===== src/rtl/riscv_pkg.sv =====
// Shared fetch/decode definitions: fetch FSM states, opcodes and IR field layout.
package riscv_pkg;

    typedef enum logic [1:0] {
        IDLE  = 2'd0,
        WAIT  = 2'd1,
        FULL  = 2'd2,
        FAULT = 2'd3
    } fetch_state_t;

    typedef logic [6:0] opcode_t;

    localparam opcode_t OP_LOAD   = 7'b0000011;
    localparam opcode_t OP_STORE  = 7'b0100011;
    localparam opcode_t OP_OP     = 7'b0110011;
    localparam opcode_t OP_OPIMM  = 7'b0010011;
    localparam opcode_t OP_BRANCH = 7'b1100011;
    localparam opcode_t OP_JAL    = 7'b1101111;
    localparam opcode_t OP_JALR   = 7'b1100111;
    localparam opcode_t OP_LUI    = 7'b0110111;
    localparam opcode_t OP_AUIPC  = 7'b0010111;

    localparam int unsigned OPCODE_LSB = 0;
    localparam int unsigned RD_LSB     = 7;
    localparam int unsigned FUNCT3_LSB = 12;
    localparam int unsigned RS1_LSB    = 15;
    localparam int unsigned RS2_LSB    = 20;
    localparam int unsigned FUNCT7_LSB = 25;

    localparam logic [31:0] NOP = 32'h00000013;

endpackage


===== src/rtl/instr_fetch_ir_fields.sv =====
// Combinational split of a 32-bit instruction word into its standard fields.
module ir_fields
    import riscv_pkg::*;
(
    input  logic [31:0] ir,
    output logic [6:0]  opcode,
    output logic [4:0]  rd,
    output logic [2:0]  funct3,
    output logic [4:0]  rs1,
    output logic [4:0]  rs2,
    output logic [6:0]  funct7
);

    // Fixed-position slicing of the instruction word
    always_comb begin
        opcode = ir[OPCODE_LSB +: 7];
        rd     = ir[RD_LSB     +: 5];
        funct3 = ir[FUNCT3_LSB +: 3];
        rs1    = ir[RS1_LSB    +: 5];
        rs2    = ir[RS2_LSB    +: 5];
        funct7 = ir[FUNCT7_LSB +: 7];
    end

endmodule


===== src/rtl/instr_fetch.sv =====
// Instruction fetch datapath: PC, memory request/handshake with timeout,
// one-word fetch buffer, instruction register and sticky fault.
module instr_fetch
    import riscv_pkg::*;
#(
    parameter int unsigned        XLEN     = 64,
    parameter logic [XLEN-1:0]    RESET_PC = '0,
    parameter int unsigned        TIMEOUT  = 15
) (
    input  logic            clock,
    input  logic            reset,
    input  logic            IMemRead,
    input  logic            PCWrite,
    input  logic            PCSrc,
    input  logic [XLEN-1:0] branch_target,
    input  logic            LoadIR,
    output logic            mem_req,
    output logic [XLEN-1:0] mem_addr,
    input  logic [31:0]     mem_rdata,
    input  logic            mem_ready,
    output logic [XLEN-1:0] pc,
    output logic [XLEN-1:0] pc_ir,
    output logic [31:0]     ir,
    output logic [6:0]      opcode,
    output logic [4:0]      rd,
    output logic [2:0]      funct3,
    output logic [4:0]      rs1,
    output logic [4:0]      rs2,
    output logic [6:0]      funct7,
    output logic            ir_valid,
    output logic            fetch_busy,
    output logic            fault
);

    localparam int unsigned CW = $clog2(TIMEOUT + 1);

    fetch_state_t    state_q, state_d;
    logic [XLEN-1:0] pc_q, pc_d;
    logic [XLEN-1:0] pc_ir_q, pc_ir_d;
    logic [31:0]     ir_q, ir_d;
    logic            ir_valid_q, ir_valid_d;
    logic            fault_q, fault_d;
    logic [31:0]     buf_q, buf_d;
    logic [XLEN-1:0] buf_addr_q, buf_addr_d;
    logic [XLEN-1:0] addr_q, addr_d;
    logic            pending_q, pending_d;
    logic [CW-1:0]   count_q, count_d;

    logic            aligned;
    logic            issue;

    // Next-state logic for the fetch FSM and datapath; memory request outputs
    always_comb begin
        state_d    = state_q;
        pc_d       = pc_q;
        pc_ir_d    = pc_ir_q;
        ir_d       = ir_q;
        ir_valid_d = ir_valid_q;
        fault_d    = fault_q;
        buf_d      = buf_q;
        buf_addr_d = buf_addr_q;
        addr_d     = addr_q;
        pending_d  = pending_q;
        count_d    = count_q;

        aligned = (pc_q[1:0] == 2'b00);
        // A new fetch may start from IDLE, or from FULL when the buffer is
        // drained into IR in the same cycle; otherwise IMemRead is ignored.
        issue   = IMemRead & ((state_q == IDLE) | ((state_q == FULL) & LoadIR));

        mem_req  = reset & ((issue & aligned) | (state_q == WAIT));
        mem_addr = (state_q == WAIT) ? addr_q : pc_q;

        if ((state_q != FAULT) && PCWrite) begin
            pc_d = PCSrc ? branch_target : pc_q + XLEN'(4);
        end

        case (state_q)
            FULL: begin
                if (LoadIR) begin
                    ir_d       = buf_q;
                    pc_ir_d    = buf_addr_q;
                    ir_valid_d = 1'b1;
                    state_d    = IDLE;
                end
            end
            WAIT: begin
                if (mem_ready) begin
                    if (pending_q | LoadIR) begin
                        ir_d       = mem_rdata;
                        pc_ir_d    = addr_q;
                        ir_valid_d = 1'b1;
                        pending_d  = 1'b0;
                        state_d    = IDLE;
                    end else begin
                        buf_d      = mem_rdata;
                        buf_addr_d = addr_q;
                        state_d    = FULL;
                    end
                end else begin
                    if (LoadIR) begin
                        pending_d = 1'b1;
                    end
                    if (count_q == CW'(TIMEOUT - 1)) begin
                        state_d   = FAULT;
                        fault_d   = 1'b1;
                        pending_d = 1'b0;
                    end else begin
                        count_d = count_q + CW'(1);
                    end
                end
            end
            default: ;
        endcase

        // Fetch start overrides the FULL->IDLE transition for back-to-back issue
        if (issue) begin
            if (!aligned) begin
                state_d = FAULT;
                fault_d = 1'b1;
            end else if (mem_ready) begin
                buf_d      = mem_rdata;
                buf_addr_d = pc_q;
                state_d    = FULL;
            end else begin
                addr_d    = pc_q;
                count_d   = '0;
                pending_d = 1'b0;
                state_d   = WAIT;
            end
        end
    end

    // State registers with synchronous active-low reset
    always_ff @(posedge clock) begin
        if (!reset) begin
            state_q    <= IDLE;
            pc_q       <= RESET_PC;
            pc_ir_q    <= '0;
            ir_q       <= '0;
            ir_valid_q <= 1'b0;
            fault_q    <= 1'b0;
            buf_q      <= '0;
            buf_addr_q <= '0;
            addr_q     <= '0;
            pending_q  <= 1'b0;
            count_q    <= '0;
        end else begin
            state_q    <= state_d;
            pc_q       <= pc_d;
            pc_ir_q    <= pc_ir_d;
            ir_q       <= ir_d;
            ir_valid_q <= ir_valid_d;
            fault_q    <= fault_d;
            buf_q      <= buf_d;
            buf_addr_q <= buf_addr_d;
            addr_q     <= addr_d;
            pending_q  <= pending_d;
            count_q    <= count_d;
        end
    end

    assign pc         = pc_q;
    assign pc_ir      = pc_ir_q;
    assign ir         = ir_q;
    assign ir_valid   = ir_valid_q;
    assign fault      = fault_q;
    assign fetch_busy = (state_q == WAIT) | pending_q;

    ir_fields u_ir_fields (
        .ir     (ir_q),
        .opcode (opcode),
        .rd     (rd),
        .funct3 (funct3),
        .rs1    (rs1),
        .rs2    (rs2),
        .funct7 (funct7)
    );

endmodule


===== config.mk =====
export PLATFORM = ihp-sg13g2
export DESIGN_NAME = instr_fetch
export DESIGN_NICKNAME = d
export VERILOG_FILES = /design/src/rtl/riscv_pkg.sv /design/src/rtl/instr_fetch_ir_fields.sv /design/src/rtl/instr_fetch.sv
export SDC_FILE = /design/constraint.sdc
export NUM_CORES = 1
export LEC_CHECK = 0
export BUFFER_PORTS_ARGS = -buffer_cell sg13g2_buf_2
export CAP_MARGIN = 10
export CORE_MARGIN = 22
export CORE_UTILIZATION = 55
export CTS_CLUSTER_SIZE = 8
export DETAILED_ROUTE_END_ITERATION = 6
export GPL_TIMING_DRIVEN = 0
export PLACE_DENSITY = 0.8
export SETUP_SLACK_MARGIN = 0.3
export SYNTH_ARGS = -nofsm -noshare
export SYNTH_HDL_FRONTEND = slang
export SYNTH_HIERARCHICAL = 1
export SYNTH_SLANG_ARGS = --single-unit

===== constraint.sdc =====
create_clock -name clock -period 2.4 [get_ports clock]
set_input_delay 0.48 -clock clock [delete_from_list [all_inputs] [get_ports clock]]
set_output_delay 0.48 -clock clock [all_outputs]
set_load 0.02 [all_outputs]

==> flow_summary.toml, run 1 <==
[timing]
drv_fanout = 0
rsz0062_at_grt = "true"
period_needed_ps = 2100
drv_slew = 0
min_period_over_period_pct = 87.6
finalHoldViolCount = 0
setup_tns_ps = 0
max_slew_margin_pct = 79.0
setup_viol = 0
max_slew.worst_pin.slew_ps = 527
max_freq_ghz = 0.476
fin_skew_ps = 13.5

[grt]
grt_pass1_vias = 19000
antenna_found_initial = 0
grt_max_degree = 11
grt.total_usage_pct = 16.5
grt_pass1_wl_um = 151000
overflow = 0

[floorplan]
ios = 363
num_tap_cells = 0
core-area_mm2 = 0.0589
chipWidth_um = 288
die-area_mm2 = 0.0827
start_util_pct = 55.4
die_y_um = 288
rows = 64

[setup_path]
critical_path.endpoint_type = "primary output"
crit_path_cell_trace = "buf_8 > nor2b_2 > buf_8 > buf_16 > buf_16 > buf_16 > buf_16 > buf_16 > buf_16 > buf_16 > o21ai_1 > buf_2"
critPathBufInv = 10
startpoint_type = "flop"
r2r_setup_slack_ps = 370
crit_arrival_ps = 1620
required_ps = 1920
path_class = "reg -> out"
path_common_cell = "buf_16"
slowest_delay_ps = 180
critPathMaxFanout = 8
critPathSlowestCell = "dfrbpq_2"
cp_top_family = "buffers and inverters"

[final_layout]
post-route-util_pct = 72.9
area_delta_synth_final_pct = 31.5
num-nets-final = 3275
drive_gt1_share_pct = 17.8
diodes = 0

[placed_design]
numPortBuffers = 358
gp_congestion = 0.578
place_hpwl_um = 85800

[clock_tree]
root_buffer = "buf_8"
numCtsBuffers = 51
cts.clk_slew.worst_paths_ps = 30
cts_buffer_depth = 3
cts_tree = "done"
cts_max_level = 3
clock_latency_ps = 330
clock-sinks = 329
holdBufCountCts = 0

[synth]
netlist_area_mm2 = 0.0326
synthDistinctLibCells = 34
ys_seq_elements = 329
synth.avg_cell_area_um2 = 14.6
ys_dominant_reg_cell = "dfrbpq_1"
ys_warn_count = 4
syn_inst = 2231
yosysSeqAreaShare_pct = 49.4

[min_path]
min_path_type = "reg -> reg"

[power]
p_comb_share_pct = 12.1
p_per_area_mw_per_mm2 = 340
pwr-share-seq_pct = 53.8
power_leakage_nw = 1270
internal_power_mw = 11.6
clockPowerShare_pct = 34.1
ir_drop_uv = 5880
p_switching_mw = 2.99
swShare_pct = 20.6

[detailed_routing]
vias_per_cell = 6.36
initialDrtViolationCount = 1825
postRouteWirelength_um = 107000
wire_per_inst_um = 33.8
drc = 0
ant_nets = 0
first_pass_iters = 5
vias = 20200

[flow_run]
max_cap_viol_count = 0

[run_status]
status = "finished clean"
==> power by group through the flow <==
| stage | registers [mW] | clock network, mW | logic [mW] |
|---|---|---|---|
| floorplan | 7.96 | 0 | 0.773 |
| global placement | 7.88 | 0 | 1.46 |
| detailed placement | 7.89 | 0 | 1.59 |
| CTS | 7.83 | 4.93 | 1.69 |
| global route | 7.84 | 5.12 | 1.88 |
| finish | 7.83 | 4.97 | 1.76 |
==> metrics by stage <==
step | cells | hold WS (ps) | power (mW) | setup WS [ps] | cell area, um2
2_1_floorplan | 2559 | 266 | 8.73 | 585 | 35000
3_3_place_gp | 2917 | 281 | 9.34 | 83.5 | 38200
3_5_place_dp | 3097 | 283 | 9.48 | -560 | 39600
4_1_cts | 3169 | 290 | 14.5 | 273 | 42600
5_1_grt | 3178 | 309 | 14.9 | 218 | 42900
6_report | 3178 | 291 | 14.6 | 298 | 42900
==> path summary, 6_finish.rpt <==
path,startpoint,end,cells past startpoint
worst max-delay path,state_q[0],mem_addr[60],12
worst min-delay path,buf_q[29],buf_q[29],2
worst max register to register,pc[17],pc[57],10
worst min register to register,buf_q[29],buf_q[29],2
==> final cells by class <==
type	count	area, um2
sequential	329	16100
fill	2766	16000
inverter	75	408
clock buffer	58	2430
buffer	302	2810
multi-input combinational	1524	13500
timing repair buffer	560	5210
clock inverter	1	5.44
tie	329	2390
==> Yosys cell counts, types with 17 or more instances <==
library cell	number	area, um2
and2_1	17	154
a21oi_1	206	1870
buf_2	61	553
o21ai_1	335	3040
a21o_1	17	216
nand2_1	390	2830
a22oi_1	85	922
nor3_1	28	254
inv_1	75	408
buf_4	17	247
nor4_1	18	196
nor2_1	164	1190
buf_1	219	1590
dfrbpq_1	329	16100
nand3_1	139	1260
nand4_1	44	479
==> logic make-up after synthesis <==
logic type	count (synthesis)	synth area share, %
buf+inv	377	9.14
simple gates	855	21.6
compound gates	659	19.2
xor+xnor	2	0.0890
mux	8	0.445
other cells	1	0.0223
flops	329	49.4
==> flip-flops by register name, indices dropped and copies added, names as in the netlist <==
| register | count |
|---|---|
| addr_q | 64 |
| buf_addr_q | 64 |
| pc | 64 |
| pc_ir | 64 |
| buf_q | 32 |
| ir | 32 |
| count_q | 4 |
| state_q | 2 |
| fault | 1 |
| ir_valid | 1 |
| pending_q | 1 |
==> what timing repair did <==
action                                  CTS  global route
endpoints found under the setup margin  120           124
resized for setup                        70            33
setup buffers                            13             8
pin swaps                                 5            12
==> worst reg2reg max path: cells and delay by family (launching register included) <==
family / cells / stage delay (ps)
AOI/OAI and AO/OA: 2 / 220
buffers and inverters: 4 / 520
DFF: 1 / 190
and+or+nand+nor: 4 / 970
==> layer usage <==
layer	share of wire [%]	global-route usage, %	routed length (um)	up-vias
Metal5	0.19	0	204	-
Metal1	-	-	-	9429
Metal2	45	39.4	48200	9437
Metal4	11	2.94	12100	24
Metal3	44	25.4	46800	1331
==> layout by cell type, fill, tap and decap left out, types with 76 or more instances in the layout <==
master,count
a22oi_1,85
o21ai_1,335
inv_1,76
buf_1,371
nor2_1,163
nand2_1,390
dfrbpq_1,328
a21oi_1,205
nand3_1,139
tiehi,329
buf_2,437
Power figures use the tool's default switching activity.
==> inputs of run 2 (changes only) <==
--- a/config.mk
+++ b/config.mk
@@ -9,6 +9,7 @@
 export CAP_MARGIN = 10
 export CORE_MARGIN = 22
 export CORE_UTILIZATION = 55
+export CTS_BUF_LIST = sg13g2_buf_2 sg13g2_buf_4 sg13g2_buf_8
 export CTS_CLUSTER_SIZE = 8
 export DETAILED_ROUTE_END_ITERATION = 6
 export GPL_TIMING_DRIVEN = 0
==> flow_summary.toml, run 2 (synthesis results as in run 1) <==
[placed_design]
numPortBuffers = 358
place_area_mm2 = 0.0396
dp_slack_ps = -560
place_hpwl_um = 85800
placed_cells = 3097
gp_congestion = 0.578

[setup_path]
crit_arrival_ps = 1610
required_ps = 1920
critPathMaxFanout = 8
critical_path.endpoint_type = "primary output"
critPathBufInv = 10
critPathSlowestCell = "dfrbpq_2"
slowest_delay_ps = 190
path_class = "reg -> out"
path_common_cell = "buf_16"
startpoint_type = "flop"
crit_path_cell_trace = "buf_8 > nor2b_2 > buf_8 > buf_16 > buf_16 > buf_16 > buf_16 > buf_16 > buf_16 > buf_16 > o21ai_1 > buf_2"
cp-startpoint = "state_q[0]"
cp_top_family = "buffers and inverters"
r2r_start = "pc[2]"

[clock_tree]
cts_buffer_depth = 3
numCtsBuffers = 51
cts.clk_slew.worst_paths_ps = 30
clock_latency_ps = 310
cts_max_level = 3
clock-sinks = 329
root_buffer = "buf_8"
cts_tree = "done"
holdBufCountCts = 0

[min_path]
min_path_type = "reg -> reg"
hold_start = "buf_q[29]"

[detailed_routing]
vias_per_cell = 6.30
top_layer = "Metal5"
wl_metal3_um = 46400
first_pass_iters = 5
drc = 0
initialDrtViolationCount = 1748
wire_per_inst_um = 33.2
ant_nets = 0
metal2_length_um = 47900
dr_wl_metal4_um = 11400
vias = 20100
postRouteWirelength_um = 106000

[final_layout]
fin_area_mm2 = 0.0419
seqCellArea_mm2 = 0.0161
post-route-util_pct = 71.2
multi_input_area_mm2 = 0.0135
drive_gt1_share_pct = 17.7
fill_cells = 2869
layout_commonest_cell = "buf_2"
layout_common_cells = "buf_2 (434), nand2_1 (390), buf_1 (379)"
final_cell_count_no_fill = 3183
num-nets-final = 3280
diodes = 0
area_delta_synth_final_pct = 28.4

[timing]
drv_fanout = 0
max_freq_ghz = 0.479
drv_slew = 0
rsz0062_at_grt = "true"
whs_ps = 292
period_needed_ps = 2090
fin_skew_ps = 19.3
setup_viol = 0
max_slew_margin_pct = 78.6
max_slew.worst_pin.slew_ps = 537
finalHoldViolCount = 0
fin_ws_ps = 314
setup_tns_ps = 0
min_period_over_period_pct = 86.9

[power]
power_mw = 12.8
power_leakage_nw = 1290
p_per_area_mw_per_mm2 = 306
ir_drop_uv = 10200

[floorplan]
core-area_mm2 = 0.0589
die-area_mm2 = 0.0827
die_y_um = 288
chipWidth_um = 288
rows = 64
start_util_pct = 55.4
ios = 363
num_tap_cells = 0

[grt]
grt.total_usage_pct = 16.2
grt_pass1_vias = 18900
antenna_found_initial = 0
grt_max_degree = 11
overflow = 0
grt_pass1_wl_um = 148000

[flow_run]
max_cap_viol_count = 0

[run_status]
status = "finished clean"
[run 2: final timing paths]
path         cells past startpoint  slack, ps           end
max                             12        310  mem_addr[62]
min                              2        290     buf_q[29]
max reg2reg                     10        390        pc[38]
min reg2reg                      2        290     buf_q[29]
[run 2: tightest hold or removal path, delay by kind of cell (launching register included)]
family             cells  cell delay, ps
DFF                    1             180
AOI/OAI and AO/OA      1              50
and+or+nand+nor        1              30
[run 2: timing repair]
action | in CTS | in global routing
gates resized for setup | 66 | 35
pin swaps | 3 | 11
endpoints found under the setup margin | 121 | 146
setup buffers | 10 | 16
[run 2: layout make-up]
class                      instances  area share [%]
timing repair buffer             565            12.5
inverter                          75           0.975
sequential                       329            38.5
multi-input combinational       1524            32.3
tie                              329            5.70
clock buffer                      57            3.21
clock inverter                     2          0.0563
buffer                           302            6.76
[run 2: metal layers]
| layer | vias to the layer above | track usage, % |
|---|---|---|
| Metal2 | 9343 | 38.0 |
| Metal1 | 9447 | - |
| Metal3 | 1231 | 25.2 |
| Metal4 | 31 | 3.12 |
| Metal5 | - | 0 |
[run 2: power breakdown]
group          switching [mW]  internal (mW)  total (mW)
registers              0.0923           7.72        7.82
logic                    1.15          0.612        1.76
clock network            1.49           1.76        3.25
total                    2.73           10.1        12.8
==> inputs of run 3 (changes only) <==
==> constraint.sdc (replaced) <==
create_clock -name clock -period 2.6 [get_ports clock]
set_input_delay 0.52 -clock clock [delete_from_list [all_inputs] [get_ports clock]]
set_output_delay 0.52 -clock clock [all_outputs]
set_load 0.02 [all_outputs]
==> flow_summary.toml, run 3 (synthesis results as in run 1) <==
[setup_path]
startpoint_type = "flop"
required_ps = 2080
path_class = "reg -> out"
cp-startpoint = "state_q[0]"
r2r_setup_slack_ps = 510
critical_path.endpoint_type = "primary output"
critPathMaxFanout = 8
r2r_start = "pc[23]"
crit_arrival_ps = 1690

[grt]
antenna_found_initial = 0
overflow = 0
grt_max_degree = 11
grt.total_usage_pct = 16.1
grt_pass1_vias = 18900
grt_pass1_wl_um = 148000

[clock_tree]
numCtsBuffers = 51
root_buffer = "buf_8"
cts_tree = "done"
cts_max_level = 3
clock_latency_ps = 310
clock-sinks = 329
cts_buffer_depth = 3
cts.clk_slew.worst_paths_ps = 30

[timing]
whs_ps = 292
min_period_over_period_pct = 85.1
drv_slew = 0
max_slew_margin_pct = 78.2
setup_viol = 0
fin_ws_ps = 386
max_slew.worst_pin.slew_ps = 546
rsz0062_at_grt = "true"
max_freq_ghz = 0.452
finalHoldViolCount = 0
fin_skew_ps = 19.3
drv_fanout = 0
setup_tns_ps = 0
period_needed_ps = 2210

[detailed_routing]
vias_per_cell = 6.28
ant_nets = 0
wire_per_inst_um = 33.2
first_pass_iters = 5
dr_wl_metal4_um = 11300
initialDrtViolationCount = 1734
metal2_length_um = 47000
postRouteWirelength_um = 105000
drc = 0
vias = 19800
wl_metal3_um = 46300

[power]
ir_drop_uv = 9400
p_per_area_mw_per_mm2 = 285
power_leakage_nw = 1310

[final_layout]
area_delta_synth_final_pct = 26.5
diodes = 0
layout_commonest_cell = "buf_2"
layout_common_cells = "buf_2 (421), nand2_1 (390), buf_1 (377)"
fill_cells = 2944
num-nets-final = 3256
final_cell_count_no_fill = 3159
drive_gt1_share_pct = 17.0

[placed_design]
numPortBuffers = 358
placed_cells = 3097
gp_congestion = 0.578
dp_slack_ps = -400
place_hpwl_um = 85800

[floorplan]
die-area_mm2 = 0.0827
start_util_pct = 55.4
core-area_mm2 = 0.0589
ios = 363
rows = 64
chipWidth_um = 288
die_y_um = 288
num_tap_cells = 0

[run_status]
status = "finished clean"

[min_path]
hold_start = "buf_q[29]"
min_path_type = "reg -> reg"

[flow_run]
max_cap_viol_count = 0
## run 3: worst max-delay path, stage by stage, from the launching register on
cell	delay [ps]
dfrbpq_1	170
buf_4	80
nor2b_1	70
buf_2	100
buf_16	100
buf_8	80
buf_8	80
buf_8	80
buf_8	110
buf_8	90
buf_8	80
o21ai_1	180
buf_2	160
## run 3: where the power goes
part,total [mW],switching (mW),internal [mW]
registers,7.21,0.0844,7.13
clock network,2.99,1.37,1.62
logic,1.55,1.05,0.508
## run 3: final cells by class
cell class                      count  area, um2  area share, %
Tie cell                          329       2390           5.79
Sequential cell                   329      16100           39.1
Multi-Input combinational cell   1524      13500           32.8
Buffer                            302       2700           6.54
Inverter                           75        408          0.990
Timing Repair Buffer              541       4750           11.5
Clock inverter                      2       23.6         0.0572
Clock buffer                       57       1340           3.26
## run 3: path summary, 6_finish.rpt
| path | depth (start not counted) | endpoint |
|---|---|---|
| worst max-delay path | 12 | mem_addr[62] |
| worst min-delay path | 2 | buf_q[29] |
| worst max register to register | 8 | pc[56] |
| worst min register to register | 2 | buf_q[29] |
## run 3: metal layers
metal,global-route usage [%],part of all wire (%)
Metal2,38.0,45
Metal3,25.2,44
Metal4,2.93,11
Metal5,0,0.32
## run 3: repair_timing
action | 4_1_cts | 5_1_grt
endpoints found under the setup margin | 111 | 81
hold endpoints to repair | 0 | 0
gates resized for setup | 41 | 17
setup buffers | 0 | 2
pin swaps | 2 | 3
hold buffers | 0 | 0
## run 3: through the flow
| stage | cell area, um2 | power [mW] | util (%) |
|---|---|---|---|
| 5_1_grt | 41300 | 12.0 | 70.1 |
| 6_report | 41300 | 11.8 | 70.1 |
| 3_3_place_gp | 38200 | 8.62 | 65.0 |
| 4_1_cts | 41100 | 11.7 | 69.8 |
| 2_1_floorplan | 35000 | 8.06 | - |
| 3_5_place_dp | 39600 | 8.75 | 67.2 |
